--- src/rtl/pipe_pkg.sv ---
// Shared pipeline-stage definitions: state codes, default widths and per-stage payload widths.
package pipe_pkg;

   typedef logic [1:0] state_t;

   localparam state_t ST_EMPTY = 2'd0;
   localparam state_t ST_ONE   = 2'd1;
   localparam state_t ST_FULL  = 2'd2;

   localparam int unsigned DEF_WIDTH = 32;
   localparam int unsigned DEF_CNT_W = 32;

   // Payload widths of the inter-stage buses (data fields plus packed control bits).
   localparam int unsigned IF_ID_W  = 64;
   localparam int unsigned ID_EX_W  = 160;
   localparam int unsigned EX_MEM_W = 112;
   localparam int unsigned MEM_WB_W = 72;

endpackage

--- src/rtl/pipe_sat_cnt.sv ---
// Saturating up-counter with synchronous clear and increment enable.
module pipe_sat_cnt #(
   parameter int unsigned CNT_W = pipe_pkg::DEF_CNT_W
) (
   input  logic             clk,
   input  logic             clr,
   input  logic             inc,
   output logic [CNT_W-1:0] count
);

   always_ff @(posedge clk) begin
      if (clr) begin
         count <= '0;
      end else if (inc && (count != '1)) begin
         count <= count + 1'b1;
      end
   end

endmodule

--- src/rtl/pipe_skid_stage.sv ---
// Valid/ready pipeline stage with a two-entry skid buffer and flush-to-bubble.
// Build option PIPE_SKID_PERF_EN enables the stall/bubble saturating counters.
module pipe_skid_stage
   import pipe_pkg::*;
#(
   parameter int unsigned WIDTH = DEF_WIDTH,
   parameter int unsigned CNT_W = DEF_CNT_W
) (
   input  logic             clk,
   input  logic             CLR,
   input  logic             flush,
   input  logic             in_valid,
   output logic             in_ready,
   input  logic [WIDTH-1:0] in_data,
   output logic             out_valid,
   input  logic             out_ready,
   output logic [WIDTH-1:0] out_data,
   output logic [1:0]       occupancy,
   output logic [CNT_W-1:0] stall_cnt,
   output logic [CNT_W-1:0] bubble_cnt
);

   state_t           state;
   logic [WIDTH-1:0] main_q;
   logic [WIDTH-1:0] skid_q;
   logic             in_fire;
   logic             out_fire;

   // Handshake outputs come straight from the state flops, so ready never ripples between stages.
   assign in_ready  = (state != ST_FULL);
   assign out_valid = (state != ST_EMPTY);
   assign out_data  = main_q;
   assign occupancy = state;

   assign in_fire  = in_valid & in_ready;
   assign out_fire = out_valid & out_ready;

   always_ff @(posedge clk) begin
      if (CLR || flush) begin
         state  <= ST_EMPTY;
         main_q <= '0;
         skid_q <= '0;
      end else begin
         case (state)
            ST_EMPTY: begin
               if (in_fire) begin
                  main_q <= in_data;
                  state  <= ST_ONE;
               end
            end
            ST_ONE: begin
               if (in_fire && out_fire) begin
                  main_q <= in_data;
               end else if (in_fire) begin
                  skid_q <= in_data;
                  state  <= ST_FULL;
               end else if (out_fire) begin
                  state  <= ST_EMPTY;
               end
            end
            ST_FULL: begin
               if (out_fire) begin
                  main_q <= skid_q;
                  state  <= ST_ONE;
               end
            end
            default: state <= ST_EMPTY;
         endcase
      end
   end

`ifdef PIPE_SKID_PERF_EN
   pipe_sat_cnt #(.CNT_W(CNT_W)) u_stall_cnt (
      .clk   (clk),
      .clr   (CLR),
      .inc   (out_valid & ~out_ready),
      .count (stall_cnt)
   );

   pipe_sat_cnt #(.CNT_W(CNT_W)) u_bubble_cnt (
      .clk   (clk),
      .clr   (CLR),
      .inc   (~out_valid & out_ready),
      .count (bubble_cnt)
   );
`else
   assign stall_cnt  = '0;
   assign bubble_cnt = '0;
`endif

endmodule

--- config.mk ---
export PLATFORM = ihp-sg13g2
export DESIGN_NAME = pipe_skid_stage
export DESIGN_NICKNAME = d
export VERILOG_FILES = /design/src/rtl/pipe_pkg.sv /design/src/rtl/pipe_sat_cnt.sv /design/src/rtl/pipe_skid_stage.sv
export SDC_FILE = /design/constraint.sdc
export NUM_CORES = 1
export LEC_CHECK = 0
export ABC_AREA = 1
export BUFFER_PORTS_ARGS = -buffer_cell sg13g2_buf_2
export CORE_MARGIN = 20
export CORE_UTILIZATION = 52
export DETAILED_ROUTE_END_ITERATION = 10
export HOLD_SLACK_MARGIN = 0.06
export PLACE_DENSITY = 0.82
export SYNTH_ARGS = -nofsm -noshare
export SYNTH_HDL_FRONTEND = slang
export SYNTH_SLANG_ARGS = --single-unit
--- constraint.sdc ---
create_clock -name clk -period 1.3 [get_ports clk]
set_clock_uncertainty 0.2 [all_clocks]
set_input_delay 0.26 -clock clk [delete_from_list [all_inputs] [get_ports clk]]
set_output_delay 0.26 -clock clk [all_outputs]
set_load 0.01 [all_outputs]
After elaboration in Yosys (flattened, before gate mapping)
Cells that the tools add are included.
Cells by class
  add/subtract/negate cells: 0
  multiply operators: 0
  divide/modulo/power cells: 0
  order comparisons: 0
  equality and inequality tests: 8
  shift operators: 0
  mux-type cells: 10
  bitwise gates (word level): 3
  reductions and logical operators: 8
Operator list (count)
  $mux W32: 3
  $pmux W32 S3: 1
  $mux W2: 5
  $ne A2 B2 Y1 const B: 5
  $reduce_and A4 Y1: 2
  $pmux W2 S3: 1
  $ne A3 B3 Y1 const B: 1
  $reduce_and A3 Y1: 1
  $reduce_bool A3 Y1: 1
  $and A1 B1 Y1: 2
  $eq A2 B1 Y1 const B: 1
  $eq A2 B2 Y1 const B: 1
  $logic_not A2 Y1: 1
  $reduce_bool A2 Y1: 1
  $logic_and A1 B1 Y1: 1
  $logic_or A1 B1 Y1: 1
  $not A1 Y1: 1
Storage, ports and cells
  register bits after elaboration: 66
  latch bits: 0
  RAM bits: 0
  memory bits (read-only): 0
  bits of input ports: 37
  output and inout port bits: 100
  logic and storage cells: 32
  memories kept: 0

Longest topological paths before layout
Gate-level depths: netlist of run 1.
  word-level depth: 6
  mapped depth: 8
  mapped depth without buffers: 7

Worst setup path before layout of run 1
Ideal clock, no wire load.
  path kind: register to register
  from: reg state[0], in the netlist occupancy[0]
  to: reg skid_q[10]
  library setup time: 0.126 ns
  data arrival time: 0.792 ns
  data required time: 0.974 ns
  setup slack: 0.182 ns
  cell stages (with the launch flop): 8
  path buffers: 2
  clock period less this slack: 1.118 ns
  path through: dfrbpq_1 inv_2 nor2_1 nand2_1 buf_2 buf_1 o21ai_1 a21oi_1
Between the ends
  word-level cells in the longest chain between the ends: 5
  elaborated cells between the ends (all ways): 8
  those cells by class: eq/ne: 2; bitwise: 3; reduce/logical: 3
Ends and longest elaborated chain
  start, declared: line pipe_skid_stage.sv:23  | state_t state;
  start signal, assigned: line pipe_skid_stage.sv:40  | state <= ST_EMPTY;
  start signal, assigned: line pipe_skid_stage.sv:48  | state <= ST_ONE;
  start signal, assigned: line pipe_skid_stage.sv:56  | state <= ST_FULL;
  $ne A2 B2 Y1 / $reduce_bool A2 Y1 (equally long branches): line pipe_skid_stage.sv:30, pipe_skid_stage.sv:31
  $and A1 B1 Y1, on equally long branches: line pipe_skid_stage.sv:35, pipe_skid_stage.sv:36
  $logic_and A1 B1 Y1: line pipe_skid_stage.sv:52  | if (in_fire && out_fire) begin
  $not A1 Y1 (no source line)
  $reduce_and A3 Y1 (no source line) *
  end signal, assigned: line pipe_skid_stage.sv:55  | skid_q <= in_data;
  end, declared: line pipe_skid_stage.sv:25  | logic [WIDTH-1:0] skid_q;
Every way passes the cells marked *; elsewhere a longest branch is shown, timed or not.
A chain may end at the register's enable or synchronous reset.

Final worst setup path of run 1
  from: in in_valid
  to: reg main_q[26], in the netlist out_data[26]
Between the ends
  word-level cells in the longest chain between the ends: 4
  elaborated cells between the ends (all ways): 5
  those cells by class: eq/ne: 2; bitwise: 1; reduce/logical: 2
Ends and longest elaborated chain
  start, declared: line pipe_skid_stage.sv:12  | input logic in_valid,
  $and A1 B1 Y1 *: line pipe_skid_stage.sv:35  | assign in_fire = in_valid & in_ready;
  $logic_and A1 B1 Y1: line pipe_skid_stage.sv:52
  $ne A2 B2 Y1 (no source line)
  $reduce_and A4 Y1 (no source line) *
  end signal, assigned: line pipe_skid_stage.sv:47  | main_q <= in_data;
  end signal, assigned: line pipe_skid_stage.sv:53  | main_q <= in_data;
  end signal, assigned: line pipe_skid_stage.sv:63  | main_q <= skid_q;
  end, declared: line pipe_skid_stage.sv:24  | logic [WIDTH-1:0] main_q;
Marked as above.

==> results of run 1 <==
## state kept, by name (all words and copies together), names as in the netlist
name       flops
out_data      32
occupancy      2
skid_q        32
## cells in the mapped netlist
master,instances
o21ai_1,33
inv_2,2
nor2_1,69
buf_2,8
nand3_1,1
tielo,1
nor2b_1,64
nand2b_1,1
nand2_1,103
tiehi,1
nor2_2,2
nand2_2,1
inv_1,66
buf_1,82
a21oi_1,35
dfrbpq_1,66
## path summary, 6_finish.rpt
path | end | slack [ns] | depth (start not counted) | from
worst max-delay path | out_data[26] | -0.002 | 9 | in_valid
worst min-delay path | skid_q[25] | 0.08 | 5 | out_ready
worst max register to register | out_data[26] | 0.04 | 9 | occupancy[0]
worst min register to register | skid_q[12] | 0.09 | 2 | skid_q[12]
## critical path, delay by kind of cell
family / cells / cell delay, ns
buffers and inverters: 3 / 0.59
and+or+nand+nor: 6 / 0.46
## per-layer routing
layer,up-vias,global-route usage
Metal3,102,0.115
Metal4,0,0.00212
Metal5,-,0
Metal1,1924,-
Metal2,1502,0.236
## power breakdown
part	internal [mW]	switching [mW]
registers	2.82	0.0153
logic	0.236	0.268
clock network	0.959	0.597
total	4.01	0.880
## cell type report
cell class,instances,area share
clock buffers,17,0.0416
clock inverters,14,0.00810
inverters,68,0.0401
multi-input cells,309,0.268
flip-flops and latches,66,0.344
tie cells,130,0.100
repair buffers,167,0.198
## cell families after synthesis
family / count (synthesis) / share of synthesized area
buf+inv: 158 / 0.153
other cells: 2 / 0.00214
compound gates: 68 / 0.0909
simple gates: 241 / 0.277
flops: 66 / 0.476
## timing repair
action	CTS	global route
endpoints found under the hold margin	44	0
cloned	0	0
pin swaps	0	2
hold buffers	36	0
setup buffers	6	6
endpoints found under the setup margin	1	59
resized for setup	10	28
==> results.ini, run 1 <==
[drt]
drt_pre_antenna_iters = 4
top_layer_used = Metal4
dr_wl_metal3_um = 5760
detailedRoute.firstIterationViolations = 128
avgViaCountPerCell = 4.58
drt-metal2-wl_um = 8320
routed_wirelength_um = 14800
wire_per_inst_um = 19.1
drt_drc = 0
vias = 3528
metal4WireLength_um = 681
antenna_violating_nets_post_route = 0

[place]
dp.cells = 694
gp_congestion = 0.556
placedInstanceArea_um2 = 8130
post-place-ws_ns = -0.0154
hpwlAfterDp_um = 11100
place.port_buffers = 72

[floorplan]
floorplan.tapcells = 0
fp.dieArea_um2 = 23800
pin_count = 137
coreArea_um2 = 12500
vertical_die_dimension_um = 154
floorplan.die.width_um = 154
core.rowCount = 29
start_util = 0.544

[pwr]
post-layout-total-power_mw = 4.89
cellLeakagePower_nw = 255
power_per_cell_area_nw_per_um2 = 520
vdd.ir_drop.worst_mv = 9.33

[worst_setup_path]
critPathMostFrequentCell = nand2_1
worst_ep_required_time_ns = 1.31
worstPathMaxFanout = 6
end_kind = flop
critical_path_class = in -> reg
crit_slowest_cell = dlygate4sd3_1
critPathMaxStageDelay_ns = 0.38
crit_chain = buf_2, dlygate4sd3_1, nand2_1, nand2_1, nand2_2, buf_1, nand2_1, nand2_1, nor2b_1
critPathArrivalTime_ns = 1.31
startpoint_type = primary input

[grt]
grt_overflow_total = 0
antenna_found_initial = 0
grt_pass1_vias = 3533
gr-usage-all-layers = 0.0845
grt_first_pass_wirelength_um = 22700
grt_start_max_net_pins = 17

[sta]
fin_ws_ns = -0.00164
fin_tns_setup_ns = -0.00164
hold_violations = 0
timing.final.crit_period_ns = 1.30
period_share = 1.00
grt_setup_unrepaired = yes
final_max_slew_viol_count = 0
setup_violations = 1
drv_fanout = 1
fmax_achieved_ghz = 0.768
worst_hold_slack_ns = 0.0848
tightestPinTransition_ns = 0.192
slew_headroom = 0.924

[yosys]
yosysWarningCount = 1
netlist_area_um2 = 6790
synth_top_area_frac = 0.476
syn_avg_cell_area_um2 = 12.7
synth_top_cells_by_area = dfrbpq_1 48%, nand2_1 11%, buf_1 8.8%
syn_inst = 535
netlist.top_cell.by_area = dfrbpq_1
synth.lib_cells_used.distinct = 16
synth_seq_cells = 66
synth.yosys.seq_area_share = 0.476

[cells_and_area]
final_net_count = 796
multi_input_combinational_cell_area_um2 = 2520
sequential_cell_area_um2 = 3240
layout.cells.most_common_list = 100 x nand2_1, 91 x buf_2, 80 x inv_1
syn2layout_area_growth_pct = 38.7
final_layout_size_suffix_gt1_frac = 0.176
commonest_non_fill_non_tap_cell_in_the_layout = nand2_1
count_of_non_filler_cells_in_the_finished_layout = 771
antenna_cells_inserted = 0
final_area_um2 = 9410
layout.core_utilization = 0.755
fillCellCount = 562

[run]
drv.max_cap_violation_count = 0

[hold_path]
min-delay-path-class = in -> reg

[clock_tree]
cts_inserted_buffers = 17
clk_path_buf_depth = 2
clock_sink_count = 66
clk_transition_reported_paths_ns = 0.03
tritoncts = built
cts-root-buf = buf_4
cts.htree.levels = 4
clk_latency_ns = 0.33

[run_status]
violations_in_the_final_reports = fanout limit, setup timing
status = complete, but fails checks

Power figures use the tool's default switching activity.
==> inputs of run 2 (changes only) <==
Settings changed: CORE_UTILIZATION 52 to 25, PLACE_DENSITY 0.82 to unset.
==> results.ini, run 2 (synthesized netlist as in run 1, its figures left out) <==
[run_status]
status = complete, but fails checks
violations_in_the_final_reports = fanout limit

[cells_and_area]
layout.cells.most_common_list = 102 x nand2_1, 89 x buf_2, 80 x inv_1
fillCellCount = 1733
antenna_cells_inserted = 0
final_net_count = 798
layout.core_utilization = 0.376
syn2layout_area_growth_pct = 44.5
final_layout_size_suffix_gt1_frac = 0.172
commonest_non_fill_non_tap_cell_in_the_layout = nand2_1

[sta]
fmax_achieved_ghz = 0.800
final_max_slew_viol_count = 0
grt_setup_unrepaired = yes
drv_fanout = 1
worst_hold_slack_ns = 0.0835
timing.final.crit_period_ns = 1.25
fin_tns_setup_ns = 0
tightestPinTransition_ns = 0.191
slew_headroom = 0.924
period_share = 0.961
setup_violations = 0
hold_violations = 0

[drt]
vias = 3381
avgViaCountPerCell = 4.37
drt_pre_antenna_iters = 4
detailedRoute.firstIterationViolations = 144
drt_drc = 0
routed_wirelength_um = 15900
antenna_violating_nets_post_route = 0
wire_per_inst_um = 20.5

[worst_setup_path]
end_kind = output pin
worst_path_dominant_cell_family = buffers and inverters
startpoint_type = flop
worstPathMaxFanout = 4
crit_buf_inv = 3
critPathMaxStageDelay_ns = 0.19
setup.reg_to_reg.worst_slack_ns = 0.05
worst_ep_required_time_ns = 0.84
critPathArrivalTime_ns = 0.79
crit_slowest_cell = dfrbpq_2
critical_path_class = reg -> out
crit_chain = buf_8, inv_2, nand2_1, buf_2

[grt]
grt_start_max_net_pins = 17
gr-usage-all-layers = 0.0506
antenna_found_initial = 0
grt_pass1_vias = 3515
grt_overflow_total = 0
grt_first_pass_wirelength_um = 23600

[clock_tree]
cts-root-buf = buf_8
clk_path_buf_depth = 2
clock_sink_count = 66
clk_latency_ns = 0.29
tritoncts = built
cts.htree.levels = 4
cts_inserted_buffers = 17
clk_transition_reported_paths_ns = 0.03

[pwr]
power_per_cell_area_nw_per_um2 = 610
post-layout-total-power_mw = 5.98
vdd.ir_drop.worst_mv = 9.94
cellLeakagePower_nw = 1060

[floorplan]
fp.dieArea_um2 = 41900
core.rowCount = 42
start_util = 0.260
coreArea_um2 = 26100
floorplan.die.width_um = 205
vertical_die_dimension_um = 205
pin_count = 137
floorplan.tapcells = 0

[run]
drv.max_cap_violation_count = 0

[place]
hpwlAfterDp_um = 12400
gp_congestion = 0.511
place.port_buffers = 72

[hold_path]
min-delay-path-class = in -> reg

-- run 2: changes by cell type in the layout (fill, tap and decap cells not counted), sizes merged --
cell / delta
buf: +2
-- run 2: final cells by class --
| class | instances | area (um2) | area share |
|---|---|---|---|
| Timing Repair Buffer | 169 | 1920 | 0.196 |
| Clock buffer | 17 | 749 | 0.0764 |
| Sequential cell | 66 | 3240 | 0.330 |
| Inverter | 68 | 377 | 0.0385 |
| Clock inverter | 14 | 76.2 | 0.00777 |
| Multi-Input combinational cell | 309 | 2500 | 0.255 |
| Tie cell | 130 | 943 | 0.0962 |
-- run 2: report_power, final --
group	internal (mW)	switching (mW)
combinational	0.248	0.269
sequential	2.82	0.0146
clock	1.87	0.760
total	4.94	1.04
-- run 2: timing repair --
item,CTS,global route
pin swaps,1,3
gates resized for setup,11,6
hold endpoints to repair,36,0
hold buffers,36,0
setup buffers,7,3
setup endpoints to repair,1,38
-- run 2: per-layer routing --
metal	track usage	wire length, um	up-vias
Metal1	-	-	1932
Metal2	0.132	9410	1428
Metal3	0.0765	6320	21
Metal4	0	115	0
Metal5	0	0	-
-- run 2: worst reg2reg max path, stage by stage, from the launching register on --
cell      delay [ns]
dfrbpq_2        0.20
buf_8           0.07
inv_2           0.04
nor2_2          0.12
nor2_2          0.07
nor2_2          0.10
buf_1           0.12
buf_8           0.10
nand2_1         0.05
nor2b_1         0.07
-- run 2: metrics by stage --
stage          worst slack [ns]  area, um2  std cells
2_1_floorplan             0.182       7710        663
3_3_place_gp             0.0102       8240        696
3_5_place_dp            -0.0687       8260        698
4_1_cts                -0.00204       9790        772
5_1_grt                 -0.0261       9810        773
6_report                 0.0501       9810        773
-- run 2: final timing paths --
check | start | end | cells past startpoint
worst max-delay path | occupancy[1] | out_valid | 4
worst min-delay path | out_ready | occupancy[1] | 5
worst max register to register | occupancy[1] | out_data[12] | 9
worst min register to register | skid_q[16] | skid_q[16] | 2
==> inputs of run 3 (changes only) <==
--- a/config.mk
+++ b/config.mk
@@ -12,4 +12,5 @@
 export DETAILED_ROUTE_END_ITERATION = 10
 export HOLD_SLACK_MARGIN = 0.06
+export PLACE_DENSITY = 0.52
 export SYNTH_ARGS = -nofsm -noshare
 export SYNTH_HDL_FRONTEND = slang
==> constraint.sdc (replaced) <==
create_clock -name clk -period 1.3 [get_ports clk]
set_clock_uncertainty 0.2 [all_clocks]
set_input_delay 0.13 -clock clk [delete_from_list [all_inputs] [get_ports clk]]
set_output_delay 0.13 -clock clk [all_outputs]
set_load 0.01 [all_outputs]
==> results.ini, run 3 (synthesized netlist as in run 1, its figures left out) <==
[run_status]
status = complete, but fails checks
violations_in_the_final_reports = fanout limit

[drt]
drt_drc = 0
routed_wirelength_um = 15100
wire_per_inst_um = 19.6
avgViaCountPerCell = 4.23
drt_pre_antenna_iters = 4
detailedRoute.firstIterationViolations = 120
antenna_violating_nets_post_route = 0
vias = 3268

[grt]
grt_overflow_total = 0
grt_first_pass_wirelength_um = 22700
gr-usage-all-layers = 0.0486
grt_pass1_vias = 3475
antenna_found_initial = 0
grt_start_max_net_pins = 17

[sta]
drv_fanout = 1
fin_tns_setup_ns = 0
final_max_slew_viol_count = 0
fmax_achieved_ghz = 0.822
setup_violations = 0
timing.final.crit_period_ns = 1.22
grt_setup_unrepaired = no
tightestPinTransition_ns = 0.171
period_share = 0.936
hold_violations = 0
slew_headroom = 0.932

[worst_setup_path]
critPathArrivalTime_ns = 1.18
end_kind = flop
worst_path_dominant_cell_family = buffers and inverters
worstPathMaxFanout = 8
worst_ep_required_time_ns = 1.27
startpoint_type = primary input
critical_path_class = in -> reg
critPathMaxStageDelay_ns = 0.36
crit_buf_inv = 6
crit_slowest_cell = dlygate4sd3_1
crit_chain = dlygate4sd3_1, buf_2, nor2_1, nand2_1, buf_4, buf_2, buf_2, buf_1, a21oi_1
critPathMostFrequentCell = buf_2

[floorplan]
floorplan.tapcells = 0
coreArea_um2 = 26100
fp.dieArea_um2 = 41900
start_util = 0.260
core.rowCount = 42
floorplan.die.width_um = 205
pin_count = 137
vertical_die_dimension_um = 205

[cells_and_area]
sequential_cell_area_um2 = 3240
syn2layout_area_growth_pct = 43.1
final_area_um2 = 9710
multi_input_combinational_cell_area_um2 = 2500
fillCellCount = 1773
count_of_non_filler_cells_in_the_finished_layout = 773
antenna_cells_inserted = 0
layout.core_utilization = 0.373
commonest_non_fill_non_tap_cell_in_the_layout = nand2_1
final_layout_size_suffix_gt1_frac = 0.158
layout.cells.most_common_list = 102 x nand2_1, 84 x buf_2, 80 x inv_1
final_net_count = 798

[run]
drv.max_cap_violation_count = 0

[pwr]
internal-power_mw = 4.93
power_per_cell_area_nw_per_um2 = 616
clkPwrFrac = 0.443
netSwitchingPower_mw = 1.05
power.share.combinational = 0.083
vdd.ir_drop.worst_mv = 10.9
cellLeakagePower_nw = 1060
p_seq_frac = 0.474
power.share.switching = 0.175

[place]
dp.cells = 701
place.port_buffers = 72
gp_congestion = 0.522
placedInstanceArea_um2 = 8200
hpwlAfterDp_um = 12100

[hold_path]
min-delay-path-class = in -> reg

[clock_tree]
clk_latency_ns = 0.29
tritoncts = built
clock_sink_count = 66
clk_transition_reported_paths_ns = 0.03
clk_path_buf_depth = 2
cts_inserted_buffers = 17
cts.htree.levels = 4
cts-root-buf = buf_8

==> run 3: changes by cell type in the layout (fill, tap and decap cells not counted) <==
| cell | previous run | this run |
|---|---|---|
| nor2_1 | 68 | 69 |
| buf_2 | 89 | 84 |
| buf_1 | 26 | 36 |
| nor2_2 | 3 | 2 |
| buf_8 | 9 | 4 |
==> run 3: per-stage QoR <==
stage / hold slack (ns) / power, mW / setup WS [ns]
global route: 0.0726 / 6.21 / 0.000661
CTS: 0.0359 / 6.04 / 0.0114
floorplan: 0.0524 / 3.15 / 0.182
finish: 0.0475 / 5.98 / 0.0835
global placement: 0.0812 / 3.27 / 0.0295
detailed placement: 0.0845 / 3.27 / 0.0227
==> run 3: worst register-to-register path: stages, from the launching register on <==
cell,delay (ns)
dfrbpq_2,0.22
inv_2,0.05
nor2_2,0.07
buf_1,0.13
buf_2,0.16
nor2b_1,0.05
nor2_1,0.06
nand2_1,0.07
nor2b_1,0.08
==> run 3: timing repair <==
item                                    CTS  global route
pin swaps                                 0             1
gates resized for setup                   5             9
endpoints found under the setup margin    1            35
endpoints found under the hold margin    66             0
hold buffers                             36             0
setup buffers                             2             3
==> run 3: path summary, 6_finish.rpt <==
path                       end  depth (start not counted)  slack (ns)          from
setup / recovery    skid_q[25]                          9        0.08     out_ready
hold / removal       skid_q[4]                          6        0.05      in_valid
setup reg to reg  out_data[16]                          8        0.09  occupancy[1]
hold reg to reg     skid_q[31]                          2        0.09    skid_q[31]
==> run 3: layout make-up <==
type	count	area share
clock buffers	17	0.0772
clock inverters	14	0.00785
inverters	68	0.0389
multi-input cells	309	0.257
flip-flops and latches	66	0.333
tie cells	130	0.0972
repair buffers	169	0.188
==> run 3: power groups by stage <==
| stage | combinational [mW] | clock (mW) | sequential, mW |
|---|---|---|---|
| final | 0.496 | 2.65 | 2.84 |
| after floorplan | 0.280 | 0 | 2.87 |
| after global placement | 0.415 | 0 | 2.86 |
| after CTS | 0.484 | 2.72 | 2.84 |
| after detailed placement | 0.413 | 0 | 2.86 |
| after global routing | 0.561 | 2.81 | 2.84 |
==> run 3: metal layers <==
layer / track usage / wire [um]
Metal5: 0 / 0
Metal4: 0 / 46
Metal3: 0.0820 / 6730
Metal2: 0.116 / 8340
